--- config.mk ---
export PLATFORM = asap7
export DESIGN_NAME = multicycle_ctrl
export DESIGN_NICKNAME = d
export VERILOG_FILES = /design/src/rtl/riscv_ctrl_pkg.sv /design/src/rtl/ctrl_decode.sv /design/src/rtl/multicycle_ctrl.sv
export SDC_FILE = /design/constraint.sdc
export NUM_CORES = 1
export LEC_CHECK = 0
export ABC_AREA = 0
export ABC_CLOCK_PERIOD_IN_PS = 610
export BUFFER_PORTS_ARGS = -buffer_cell BUFx2_ASAP7_75t_R
export CAP_MARGIN = 20
export CORE_MARGIN = 1.2
export CORE_UTILIZATION = 45
export CORNER = TC
export DETAILED_ROUTE_END_ITERATION = 8
export MAX_ROUTING_LAYER = M5
export PLACE_DENSITY = 0.7
export SLEW_MARGIN = 20
export SYNTH_ARGS = -nofsm -noshare
export SYNTH_HDL_FRONTEND = slang
export SYNTH_HIERARCHICAL = 1
export SYNTH_MINIMUM_KEEP_SIZE = 0
export SYNTH_SLANG_ARGS = --single-unit
--- constraint.sdc ---
# times in ps, capacitances in fF
create_clock -name clk -period 610 [get_ports clk]
set_clock_uncertainty 10 [all_clocks]
set_input_delay 30.5 -clock clk [delete_from_list [all_inputs] [get_ports clk]]
set_output_delay 30.5 -clock clk [all_outputs]
set_load 2 [all_outputs]
--- src/rtl/riscv_ctrl_pkg.sv ---
// Shared definitions for the multi-cycle control sequencer:
//   - state_e   : sequencer states (encoding is visible on the debug port)
//   - iclass_e  : instruction class latched at DECODE
//   - OP_*      : supported major opcodes
//   - ALU_*     : ALUControl codes understood by the existing ALU
//   - alu_for_funct3 : maps an ALU funct3 to {supported, ALUControl}
package riscv_ctrl_pkg;

  typedef enum logic [2:0] {
    ST_IDLE   = 3'd0,
    ST_FETCH  = 3'd1,
    ST_DECODE = 3'd2,
    ST_EXEC   = 3'd3,
    ST_MEM    = 3'd4,
    ST_WB     = 3'd5,
    ST_HALT   = 3'd6
  } state_e;

  typedef enum logic [2:0] {
    CL_NONE   = 3'd0,
    CL_R      = 3'd1,
    CL_I      = 3'd2,
    CL_LOAD   = 3'd3,
    CL_STORE  = 3'd4,
    CL_BRANCH = 3'd5
  } iclass_e;

  localparam logic [6:0] OP_R      = 7'b0110011;
  localparam logic [6:0] OP_I      = 7'b0010011;
  localparam logic [6:0] OP_LOAD   = 7'b0000011;
  localparam logic [6:0] OP_STORE  = 7'b0100011;
  localparam logic [6:0] OP_BRANCH = 7'b1100011;

  localparam logic [3:0] ALU_AND = 4'b0000;
  localparam logic [3:0] ALU_OR  = 4'b0001;
  localparam logic [3:0] ALU_ADD = 4'b0010;
  localparam logic [3:0] ALU_SUB = 4'b0110;

  // Bit 4 of the result flags a supported funct3; bits 3:0 are the ALU code.
  // sub_sel only matters for funct3 000 (R-type uses funct7[5], I-type passes 0).
  function automatic logic [4:0] alu_for_funct3(input logic [2:0] funct3,
                                                input logic       sub_sel);
    logic [4:0] r_sel;
    case (funct3)
      3'b000:  r_sel = {1'b1, (sub_sel ? ALU_SUB : ALU_ADD)};
      3'b111:  r_sel = {1'b1, ALU_AND};
      3'b110:  r_sel = {1'b1, ALU_OR};
      default: r_sel = 5'b0_0000;
    endcase
    return r_sel;
  endfunction

endpackage

--- src/rtl/ctrl_decode.sv ---
// Combinational instruction decoder for the multi-cycle sequencer.
// Ports:
//   i_ir        in  32  latched instruction word
//   o_class     out  3  instruction class (CL_NONE when unsupported)
//   o_alu_ctl   out  4  ALUControl code for EXEC onwards
//   o_alu_src   out  1  0 = readData2, 1 = immediate
//   o_illegal   out  1  encoding not supported by this datapath
module ctrl_decode
  import riscv_ctrl_pkg::*;
(
  input  logic [31:0] i_ir,
  output iclass_e     o_class,
  output logic [3:0]  o_alu_ctl,
  output logic        o_alu_src,
  output logic        o_illegal
);

  logic [6:0] w_opcode;
  logic [2:0] w_funct3;
  logic [4:0] w_alu_sel;
  logic       w_unused_bits;

  assign w_opcode = i_ir[6:0];
  assign w_funct3 = i_ir[14:12];

  // Register/immediate fields are consumed by the datapath, not the decoder.
  assign w_unused_bits = ^{i_ir[31], i_ir[29:15], i_ir[11:7]};

  always_comb begin
    o_class   = CL_NONE;
    o_alu_ctl = ALU_AND;
    o_alu_src = 1'b0;
    o_illegal = 1'b1;
    w_alu_sel = 5'b0_0000;
    case (w_opcode)
      OP_R: begin
        w_alu_sel = alu_for_funct3(w_funct3, i_ir[30]);
        if (w_alu_sel[4]) begin
          o_class   = CL_R;
          o_alu_ctl = w_alu_sel[3:0];
          o_illegal = 1'b0;
        end
      end
      OP_I: begin
        // ADDI has no subtract form, so funct7[5] is not consulted here.
        w_alu_sel = alu_for_funct3(w_funct3, 1'b0);
        if (w_alu_sel[4]) begin
          o_class   = CL_I;
          o_alu_ctl = w_alu_sel[3:0];
          o_alu_src = 1'b1;
          o_illegal = 1'b0;
        end
      end
      OP_LOAD: begin
        if (w_funct3 == 3'b011) begin
          o_class   = CL_LOAD;
          o_alu_ctl = ALU_ADD;
          o_alu_src = 1'b1;
          o_illegal = 1'b0;
        end
      end
      OP_STORE: begin
        if (w_funct3 == 3'b011) begin
          o_class   = CL_STORE;
          o_alu_ctl = ALU_ADD;
          o_alu_src = 1'b1;
          o_illegal = 1'b0;
        end
      end
      OP_BRANCH: begin
        if (w_funct3 == 3'b000) begin
          o_class   = CL_BRANCH;
          o_alu_ctl = ALU_SUB;
          o_alu_src = 1'b0;
          o_illegal = 1'b0;
        end
      end
      default: begin
      end
    endcase
  end

endmodule

--- src/rtl/multicycle_ctrl.sv ---
// Multi-cycle sequencer driving the single-cycle datapath through
// FETCH/DECODE/EXEC/MEM/WB with ready handshakes on both memories.
// Ports:
//   clk, reset (async, active-low), run (start permit)
//   imem_req/imem_ready/inst  : instruction fetch handshake
//   ir                        : latched instruction
//   zero                      : ALU zero flag (branch resolve)
//   dmem_ready                : data access complete
//   MemRead, MemWrite, RegWrite, ALUSrc, MemtoReg, ALUControl : datapath controls
//   pc_we, pc_src             : PC update strobe and select
//   illegal                   : sticky unsupported-encoding flag
//   instret                   : retired-instruction counter (wraps)
//   state                     : current state, debug
module multicycle_ctrl
  import riscv_ctrl_pkg::*;
#(
  parameter int RETIRE_W = 32
) (
  input  logic                clk,
  input  logic                reset,
  input  logic                run,
  output logic                imem_req,
  input  logic                imem_ready,
  input  logic [31:0]         inst,
  output logic [31:0]         ir,
  input  logic                zero,
  input  logic                dmem_ready,
  output logic                MemRead,
  output logic                MemWrite,
  output logic                RegWrite,
  output logic                ALUSrc,
  output logic                MemtoReg,
  output logic [3:0]          ALUControl,
  output logic                pc_we,
  output logic                pc_src,
  output logic                illegal,
  output logic [RETIRE_W-1:0] instret,
  output logic [2:0]          state
);

  localparam logic [RETIRE_W-1:0] INSTRET_ONE = {{(RETIRE_W-1){1'b0}}, 1'b1};

  state_e                r_state;
  state_e                w_state_nxt;
  logic [31:0]           r_ir;
  iclass_e               r_class;
  logic [3:0]            r_alu_ctl;
  logic                  r_alu_src;
  logic                  r_illegal;
  logic [RETIRE_W-1:0]   r_instret;

  iclass_e               w_dec_class;
  logic [3:0]            w_dec_alu_ctl;
  logic                  w_dec_alu_src;
  logic                  w_dec_illegal;

  logic                  w_branch_exec;
  logic                  w_store_done;
  logic                  w_retire;

  ctrl_decode u_decode (
    .i_ir      (r_ir),
    .o_class   (w_dec_class),
    .o_alu_ctl (w_dec_alu_ctl),
    .o_alu_src (w_dec_alu_src),
    .o_illegal (w_dec_illegal)
  );

  assign w_branch_exec = (r_state == ST_EXEC) && (r_class == CL_BRANCH);
  // A store retires in the cycle its access completes, so the PC strobe has
  // to follow dmem_ready there; otherwise the PC would advance every MEM cycle.
  assign w_store_done  = (r_state == ST_MEM) && (r_class == CL_STORE) && dmem_ready;
  assign w_retire      = w_branch_exec || w_store_done || (r_state == ST_WB);

  always_comb begin
    w_state_nxt = r_state;
    case (r_state)
      ST_IDLE:   if (run) w_state_nxt = ST_FETCH;
      ST_FETCH:  if (imem_ready) w_state_nxt = ST_DECODE;
      ST_DECODE: w_state_nxt = w_dec_illegal ? ST_HALT : ST_EXEC;
      ST_EXEC: begin
        if ((r_class == CL_LOAD) || (r_class == CL_STORE)) w_state_nxt = ST_MEM;
        else if (r_class != CL_BRANCH)                     w_state_nxt = ST_WB;
      end
      ST_MEM:    if (dmem_ready && (r_class == CL_LOAD)) w_state_nxt = ST_WB;
      ST_WB:     w_state_nxt = ST_WB;
      ST_HALT:   w_state_nxt = ST_HALT;
      default:   w_state_nxt = ST_IDLE;
    endcase
    // run is sampled once more at retire: a late drop finishes the
    // instruction and parks in IDLE instead of fetching.
    if (w_retire) w_state_nxt = run ? ST_FETCH : ST_IDLE;
  end

  always_ff @(posedge clk or negedge reset) begin
    if (!reset) begin
      r_state   <= ST_IDLE;
      r_ir      <= 32'h0000_0000;
      r_class   <= CL_NONE;
      r_alu_ctl <= ALU_AND;
      r_alu_src <= 1'b0;
      r_illegal <= 1'b0;
      r_instret <= '0;
    end else begin
      r_state <= w_state_nxt;
      if ((r_state == ST_FETCH) && imem_ready) r_ir <= inst;
      // Decode results are held from EXEC through MEM/WB so the ALU
      // address/result stays stable while the data memory is busy.
      if (r_state == ST_DECODE) begin
        r_class   <= w_dec_class;
        r_alu_ctl <= w_dec_alu_ctl;
        r_alu_src <= w_dec_alu_src;
        if (w_dec_illegal) r_illegal <= 1'b1;
      end else if (w_retire) begin
        r_alu_ctl <= ALU_AND;
        r_alu_src <= 1'b0;
      end
      if (w_retire) r_instret <= r_instret + INSTRET_ONE;
    end
  end

  assign imem_req   = (r_state == ST_FETCH);
  assign MemRead    = (r_state == ST_MEM) && (r_class == CL_LOAD);
  assign MemWrite   = (r_state == ST_MEM) && (r_class == CL_STORE);
  // Writes to x0 are dropped here so the register file never sees them.
  assign RegWrite   = (r_state == ST_WB) && (r_ir[11:7] != 5'd0);
  assign MemtoReg   = (r_state == ST_WB) && (r_class == CL_LOAD);
  assign pc_we      = w_retire;
  assign pc_src     = w_branch_exec && zero;
  assign ALUControl = r_alu_ctl;
  assign ALUSrc     = r_alu_src;
  assign ir         = r_ir;
  assign illegal    = r_illegal;
  assign instret    = r_instret;
  assign state      = r_state;

endmodule

==> PnR_summary.wiki, run 1 <==
{| class="wikitable"
! Metric !! Value
|-
| X dimension of the die || 13.7 um
|-
| First-pass detailed-route iteration total || 4
|-
| Clock-pin slew on the worst setup and hold paths || 25 ps
|-
| Top-Level Pins || 118
|-
| RSZ-0062 raised after global routing || no
|-
| Detailed placer's ending HPWL || 904 um
|-
| Data required time of the worst path || 570 ps
|-
| Pin count of the biggest net entering global routing || 45
|-
| Critical path launch point type || register
|-
| Post-layout nets || 697
|-
| Setup ws final || 185 ps
|-
| Post-synthesis share of cell area spent on full adders, half adders and majority gates || 0%
|-
| Synthesized area || 58.0 um2
|-
| Tightest slew margin relative to the limit || 38.3%
|-
| Most frequent cells in the layout || BUFx2 (182), INVx1 (80), DFFASRHQNx1 (76), TIEHIx1 (76), NOR2x1 (44)
|-
| Max Clock Freq || 2350 MHz
|-
| Highest fanout seen on the critical path || 39
|-
| DR DRC count || 0
|-
| Status || complete, no violations
|-
| Register-to-register setup slack || 221 ps
|-
| Post-detailed-route count of antenna-violating nets || 0
|-
| Number of distinct library cell variants in the gate-level netlist after synthesis || 36
|-
| DR WL/cell || 1.68 um
|-
| Total congestion overflow after global routing || 0
|-
| Final hold viol count || 0
|-
| Cell area power density || 8900 nW/um2
|-
| Area of the multi-input gates || 23.8 um2
|-
| Clock root buffer || BUFx4
|-
| VDD IR-drop max || 5.25 mV
|-
| Final slew viol count || 0
|-
| Most instantiated flip-flop cell in the synthesis netlist || DFFASRHQNx1
|-
| Setup Fix Bufs, Post-CTS || 0
|-
| Leakage || 55.5 nW
|-
| Final-layout fill cell count || 635
|-
| Diodes inserted || 0
|-
| Number of placement rows || 41
|-
| Die outline height || 13.7 um
|-
| Number of sinks on the clock net || 76
|-
| Total Die Area || 189 um2
|-
| Number of vias after detailed routing || 4502
|-
| Area of all placed cells without fillers || 77.6 um2
|-
| Actual transition at the worst max-transition pin || 197 ps
|-
| Mean area per synthesized cell || 0.143 um2
|-
| Area growth syn-to-layout || 33.8%
|-
| WP data arrival || 385 ps
|-
| Worst hold-check path type || input port to asynchronous set/reset pin
|-
| Largest family of logic cells by synthesized area || simple AND/OR/NAND/NOR gates
|-
| Sequential Area || 28.8 um2
|-
| RePlAce Congestion || 0.621
|-
| Clock tree from TritonCTS || built
|-
| Area fraction in and, or, nand and nor cells after synthesis || 22.4%
|-
| Starting density of the core || 46.4%
|-
| Vias in the first global route || 4296
|-
| Final clock period utilization by the worst path || 69.7%
|-
| Sequential share of the synthesized area || 49.7%
|-
| Global-route wire length before repair || 2030 um
|-
| Most frequent standard cell in the layout excluding fill and tap cells || BUFx2
|-
| Final-report setup violation count || 0
|-
| Violation count after the first detailed-routing iteration || 109
|-
| Type of the setup path with the least slack || register to output port
|-
| Share of async-settable or async-resettable flops after synthesis || 100%
|-
| Worst setup slack before clock tree synthesis || 229 ps
|-
| Area fraction in compound gates after synthesis || 10.4%
|-
| Wirelength, routed || 1250 um
|-
| H-tree depth reported by CTS || 3
|-
| Maximum root-to-sink buffer count || 2
|-
| Number of buffers created by CTS || 9
|-
| Buffers on Ports || 117
|-
| Placed instance area || 71.0 um2
|-
| # Max-Cap Violations || 0
|-
| Total GRT Usage || 10.6%
|-
| Area of the placeable core || 125 um2
|-
| Skew-Pair Late Insertion Delay || 64 ps
|-
| Fraction of final layout cells with drive strength greater than 1 || 38.6%
|-
| Kind of end point of the critical path || output port
|-
| Fin crit period || 425 ps
|-
| Post-Route Setup TNS || 0 ps
|-
| Cells after synthesis || 406
|-
| Flops & latches, synth || 76
|-
| Vias per cell || 6.03
|-
| Yosys warning count || 33
|-
| Xor/xnor share of the synthesized area || 8.20%
|}
==> sequential cells by signal, indices dropped and copies added (netlist names) <==
register / cells
instret: 32
ir: 32
ALUControl: 4
r_class: 3
state: 3
ALUSrc: 1
illegal: 1
==> synth_stat cells, types with 2 or more instances <==
| cell | number | share of area, % |
|---|---|---|
| NOR2x1 | 44 | 6.6 |
| INVx2 | 3 | 0.30 |
| AO21x2 | 2 | 0.35 |
| NAND2x1 | 4 | 0.60 |
| DFFASRHQNx1 | 76 | 50 |
| OR4x1 | 21 | 3.7 |
| OA21x2 | 7 | 1.2 |
| OA211x2 | 2 | 0.40 |
| XNOR2x2 | 22 | 6.1 |
| AO32x1 | 8 | 1.6 |
| OR4x2 | 3 | 0.60 |
| AND2x2 | 6 | 0.91 |
| OR2x2 | 3 | 0.45 |
| AND4x1 | 8 | 1.4 |
| BUFx3 | 9 | 1.4 |
| AND3x1 | 5 | 0.75 |
| BUFx2 | 9 | 1.1 |
| XNOR2x1 | 7 | 2.1 |
| INVx1 | 80 | 6.0 |
| OR3x1 | 21 | 3.2 |
| NOR3x1 | 2 | 0.55 |
| AO21x1 | 41 | 6.2 |
| OR5x1 | 10 | 2.0 |
==> what timing repair did <==
action | in CTS | in global routing
hold buffers | 65 | 0
resized for setup | 0 | 0
hold endpoints to repair | 75 | 0
==> cells by family (layout without fill, tap and decap cells) <==
kind of cell,Yosys count,in the layout
buf+inv,103,286
flops,76,76
xor+xnor,29,29
compound gates,63,63
simple gates,133,133
other cells,2,77
==> per-stage QoR <==
step	power, W	cells	utilization (%)	hold WS [ps]
2_1_floorplan	0.000504	481	-	-0.663
3_3_place_gp	0.000579	665	56.8	45.1
3_5_place_dp	0.000583	665	56.8	45.2
4_1_cts	0.000691	746	62.1	5.85
5_1_grt	0.000717	746	62.1	3.12
6_report	0.000690	746	62.1	4.13
==> final cells by class <==
type	count	share of cell area, %
flip-flops and latches	76	37.1
repair buffers	186	17.6
clock inverters	4	0.451
inverters	84	4.83
multi-input cells	225	30.6
well taps	82	3.08
clock buffers	12	1.94
tie cells	77	4.34
==> per-layer routing <==
metal,GRT usage (%),share of wire [%],vias up,routed length [um]
M1,-,-,1748,-
M2,18.9,39,2376,492
M3,14.8,45,310,569
M4,3.29,11,68,134
M5,3.03,4.5,0,56
M6,-,0,0,0
M7,-,0,-,0
==> path summary, 6_finish.rpt <==
kind / start / to / depth (start not counted)
min in group clk: inst[21] / ir[21] / 4
worst min register to register: illegal / illegal / 2
worst min-delay path: reset / instret[30] / 2
max in group asynchronous: reset / ir[5] / 3
worst max-delay path: state[2] / pc_we / 6
worst max register to register: state[2] / instret[10] / 6
==> report_power, final <==
group | internal (W) | total, W | leakage (nW) | switching [W]
sequential | 0.000208 | 0.000260 | 13.6 | 0.0000521
clock | 0.0000490 | 0.000103 | 2.34 | 0.0000542
combinational | 0.000151 | 0.000327 | 39.6 | 0.000176
total | 0.000408 | 0.000690 | 55.5 | 0.000282
==> critical path, cell delays in order, from the launching register on <==
cell         delay, ps
DFFASRHQNx1        103
INVx1               48
OR5x1               52
AND3x1              17
BUFx3               45
INVx2               25
BUFx2               27
(Power assumes the default switching activity.)
==> run 2, diff against run 1 <==
Settings changed: ABC_CLOCK_PERIOD_IN_PS 610 to 440.
Clock period 610 ps to 440 ps, I/O delays scaled along.
==> run 2 against run 1 <==
Register-to-register slack got worse by 150 ps. Setup slack got worse by 110 ps. Clock-buffer cell count rose by 4. Wire length rose by 5.8%. Sequential share of layout area fell by 1.6 points. Power rose by 47%. Clock power rose by 38%. Cell area rose by 4.6%.
==> PnR_summary.wiki, run 2 (same netlist as run 1, synthesis figures left out) <==
{| class="wikitable"
! Metric !! Value
|-
| Number of placement rows || 41
|-
| Status || complete, no violations
|-
| M2 Wirelength || 498 um
|-
| Global-route wire length before repair || 2180 um
|-
| X dimension of the die || 13.7 um
|-
| Skew-Pair Late Insertion Delay || 63 ps
|-
| Vias in the first global route || 4580
|-
| M4 WL post-DR || 148 um
|-
| Vias per cell || 6.02
|-
| Final-report setup violation count || 0
|-
| Top-Level Pins || 118
|-
| Logic depth of the worst register-to-register path || 7
|-
| Diodes inserted || 0
|-
| Total GRT Usage || 11.3%
|-
| Final Hold Slack || 4.68 ps
|-
| Tightest slew margin relative to the limit || 65.8%
|-
| Detailed-routed wire length on M3 || 614 um
|-
| Pin count of the biggest net entering global routing || 77
|-
| Slowest cell on the critical path || DFFASRHQNx1
|-
| Die outline height || 13.7 um
|-
| Data required time of the worst path || 408 ps
|-
| Actual transition at the worst max-transition pin || 110 ps
|-
| Area growth syn-to-layout || 40.0%
|-
| Post-layout nets || 737
|-
| Kind of end point of the critical path || output port
|-
| DR WL/cell || 1.69 um
|-
| Starting density of the core || 46.4%
|-
| Maximum root-to-sink buffer count || 2
|-
| Number of buffers created by CTS || 9
|-
| Clock tree from TritonCTS || built
|-
| Critical path launch point type || register
|-
| Wirelength, routed || 1330 um
|-
| Most frequent cells in the layout || BUFx2 (220), INVx1 (80), DFFASRHQNx1 (76), TIEHIx1 (76), NOR2x1 (44)
|-
| Fin crit period || 370 ps
|-
| RSZ-0062 raised after global routing || no
|-
| Final slew viol count || 0
|-
| H-tree depth reported by CTS || 3
|-
| Gate family responsible for the most delay along the worst path || flip-flops
|-
| Cts-stage hold buffer count || 93
|-
| Violation count after the first detailed-routing iteration || 95
|-
| Area of the placeable core || 125 um2
|-
| Cell area power density || 12500 nW/um2
|-
| Leakage || 59.8 nW
|-
| Ordered cell list for the critical path || INVx1, OR5x1, AND3x1, BUFx6f, INVx2, BUFx2
|-
| Delay of the slowest cell on the worst path || 104 ps
|-
| Total Die Area || 189 um2
|-
| First-pass detailed-route iteration total || 4
|-
| Worst hold-check path type || input port to asynchronous set/reset pin
|-
| Clock root buffer || BUFx4
|-
| Fraction of final layout cells with drive strength greater than 1 || 42.0%
|-
| Buffers and inverters on the worst path || 4
|-
| Number of sinks on the clock net || 76
|-
| # Max-Cap Violations || 0
|-
| Setup Fix Bufs, Post-CTS || 0
|-
| Overall Power || 0.00101 W
|-
| Number of vias after detailed routing || 4729
|-
| WP data arrival || 338 ps
|-
| Final hold viol count || 0
|-
| Clock-pin slew on the worst setup and hold paths || 22 ps
|-
| Final clock period utilization by the worst path || 84.0%
|-
| DR DRC count || 0
|-
| Type of the setup path with the least slack || register to output port
|-
| VDD IR-drop max || 9.27 mV
|-
| Post-detailed-route count of antenna-violating nets || 0
|-
| Post-Route Setup TNS || 0 ps
|-
| Highest fanout seen on the critical path || 39
|-
| Max Clock Freq || 2710 MHz
|-
| Logic depth of the worst path, buffers included || 6
|-
| RePlAce Congestion || 0.624
|-
| Total congestion overflow after global routing || 0
|-
| Buffers on Ports || 117
|-
| Most frequent standard cell in the layout excluding fill and tap cells || BUFx2
|-
| Detailed placer's ending HPWL || 895 um
|-
| Number of gates resized after cts || 0
|}
## run 2: cell count changes in the layout (fill, tap and decap cells not counted), moves of 2 or more
cell,change
BUFx2,+38
INVx5,-2
BUFx8,+2
BUFx6f,+2
BUFx16f,+2
INVx3,-2
## run 2: final cells by class
| cell class | instances | area (um2) |
|---|---|---|
| Sequential cell | 76 | 28.8 |
| Fill cell | 641 | 43.8 |
| Timing Repair Buffer | 226 | 17.2 |
| Inverter | 84 | 3.75 |
| Tap cell | 82 | 2.39 |
| Multi-Input combinational cell | 225 | 23.8 |
| Tie cell | 77 | 3.37 |
| Clock buffer | 16 | 1.87 |
## run 2: worst reg2reg max path, stage by stage, from the launching register on
cell and delay (ps):
DFFASRHQNx1 95, INVx3 34, AND3x1 42, AND2x2 61
BUFx3 61, NOR2x1 21, AO21x1 24, BUFx2 19
## run 2: stage by stage
stage | cells | utilization (%) | worst slack [ps] | cell area [um2]
after floorplan | 481 | - | 115 | 61.3
after global placement | 668 | 57.1 | 86.8 | 71.3
after detailed placement | 668 | 57.1 | 81.6 | 71.3
after CTS | 777 | 64.0 | 68.3 | 80.0
after global routing | 786 | 64.9 | 57.2 | 81.1
final | 786 | 64.9 | 70.3 | 81.1
## run 2: path summary, 6_finish.rpt
kind | from | to | slack (ps)
max in group asynchronous | reset | ir[6] | 340
max reg2reg | state[0] | ir[18] | 71
min reg2reg | illegal | illegal | 58
max | state[2] | pc_we | 70
min | reset | instret[9] | 5
min in group clk | run | state[0] | 17
## run 2: layer usage
metal | track usage (%) | part of all wire [%] | up-vias
M1 | - | - | 1833
M2 | 20.1 | 38 | 2503
M3 | 16.1 | 46 | 318
M4 | 3.19 | 11 | 75
M5 | 3.48 | 4.8 | 0
M6 | - | 0 | 0
M7 | - | 0 | -
## run 2: power breakdown
part           switching, W  internal (W)
combinational      0.000259      0.000253
sequential        0.0000728      0.000289
clock             0.0000663     0.0000754
total              0.000398      0.000617
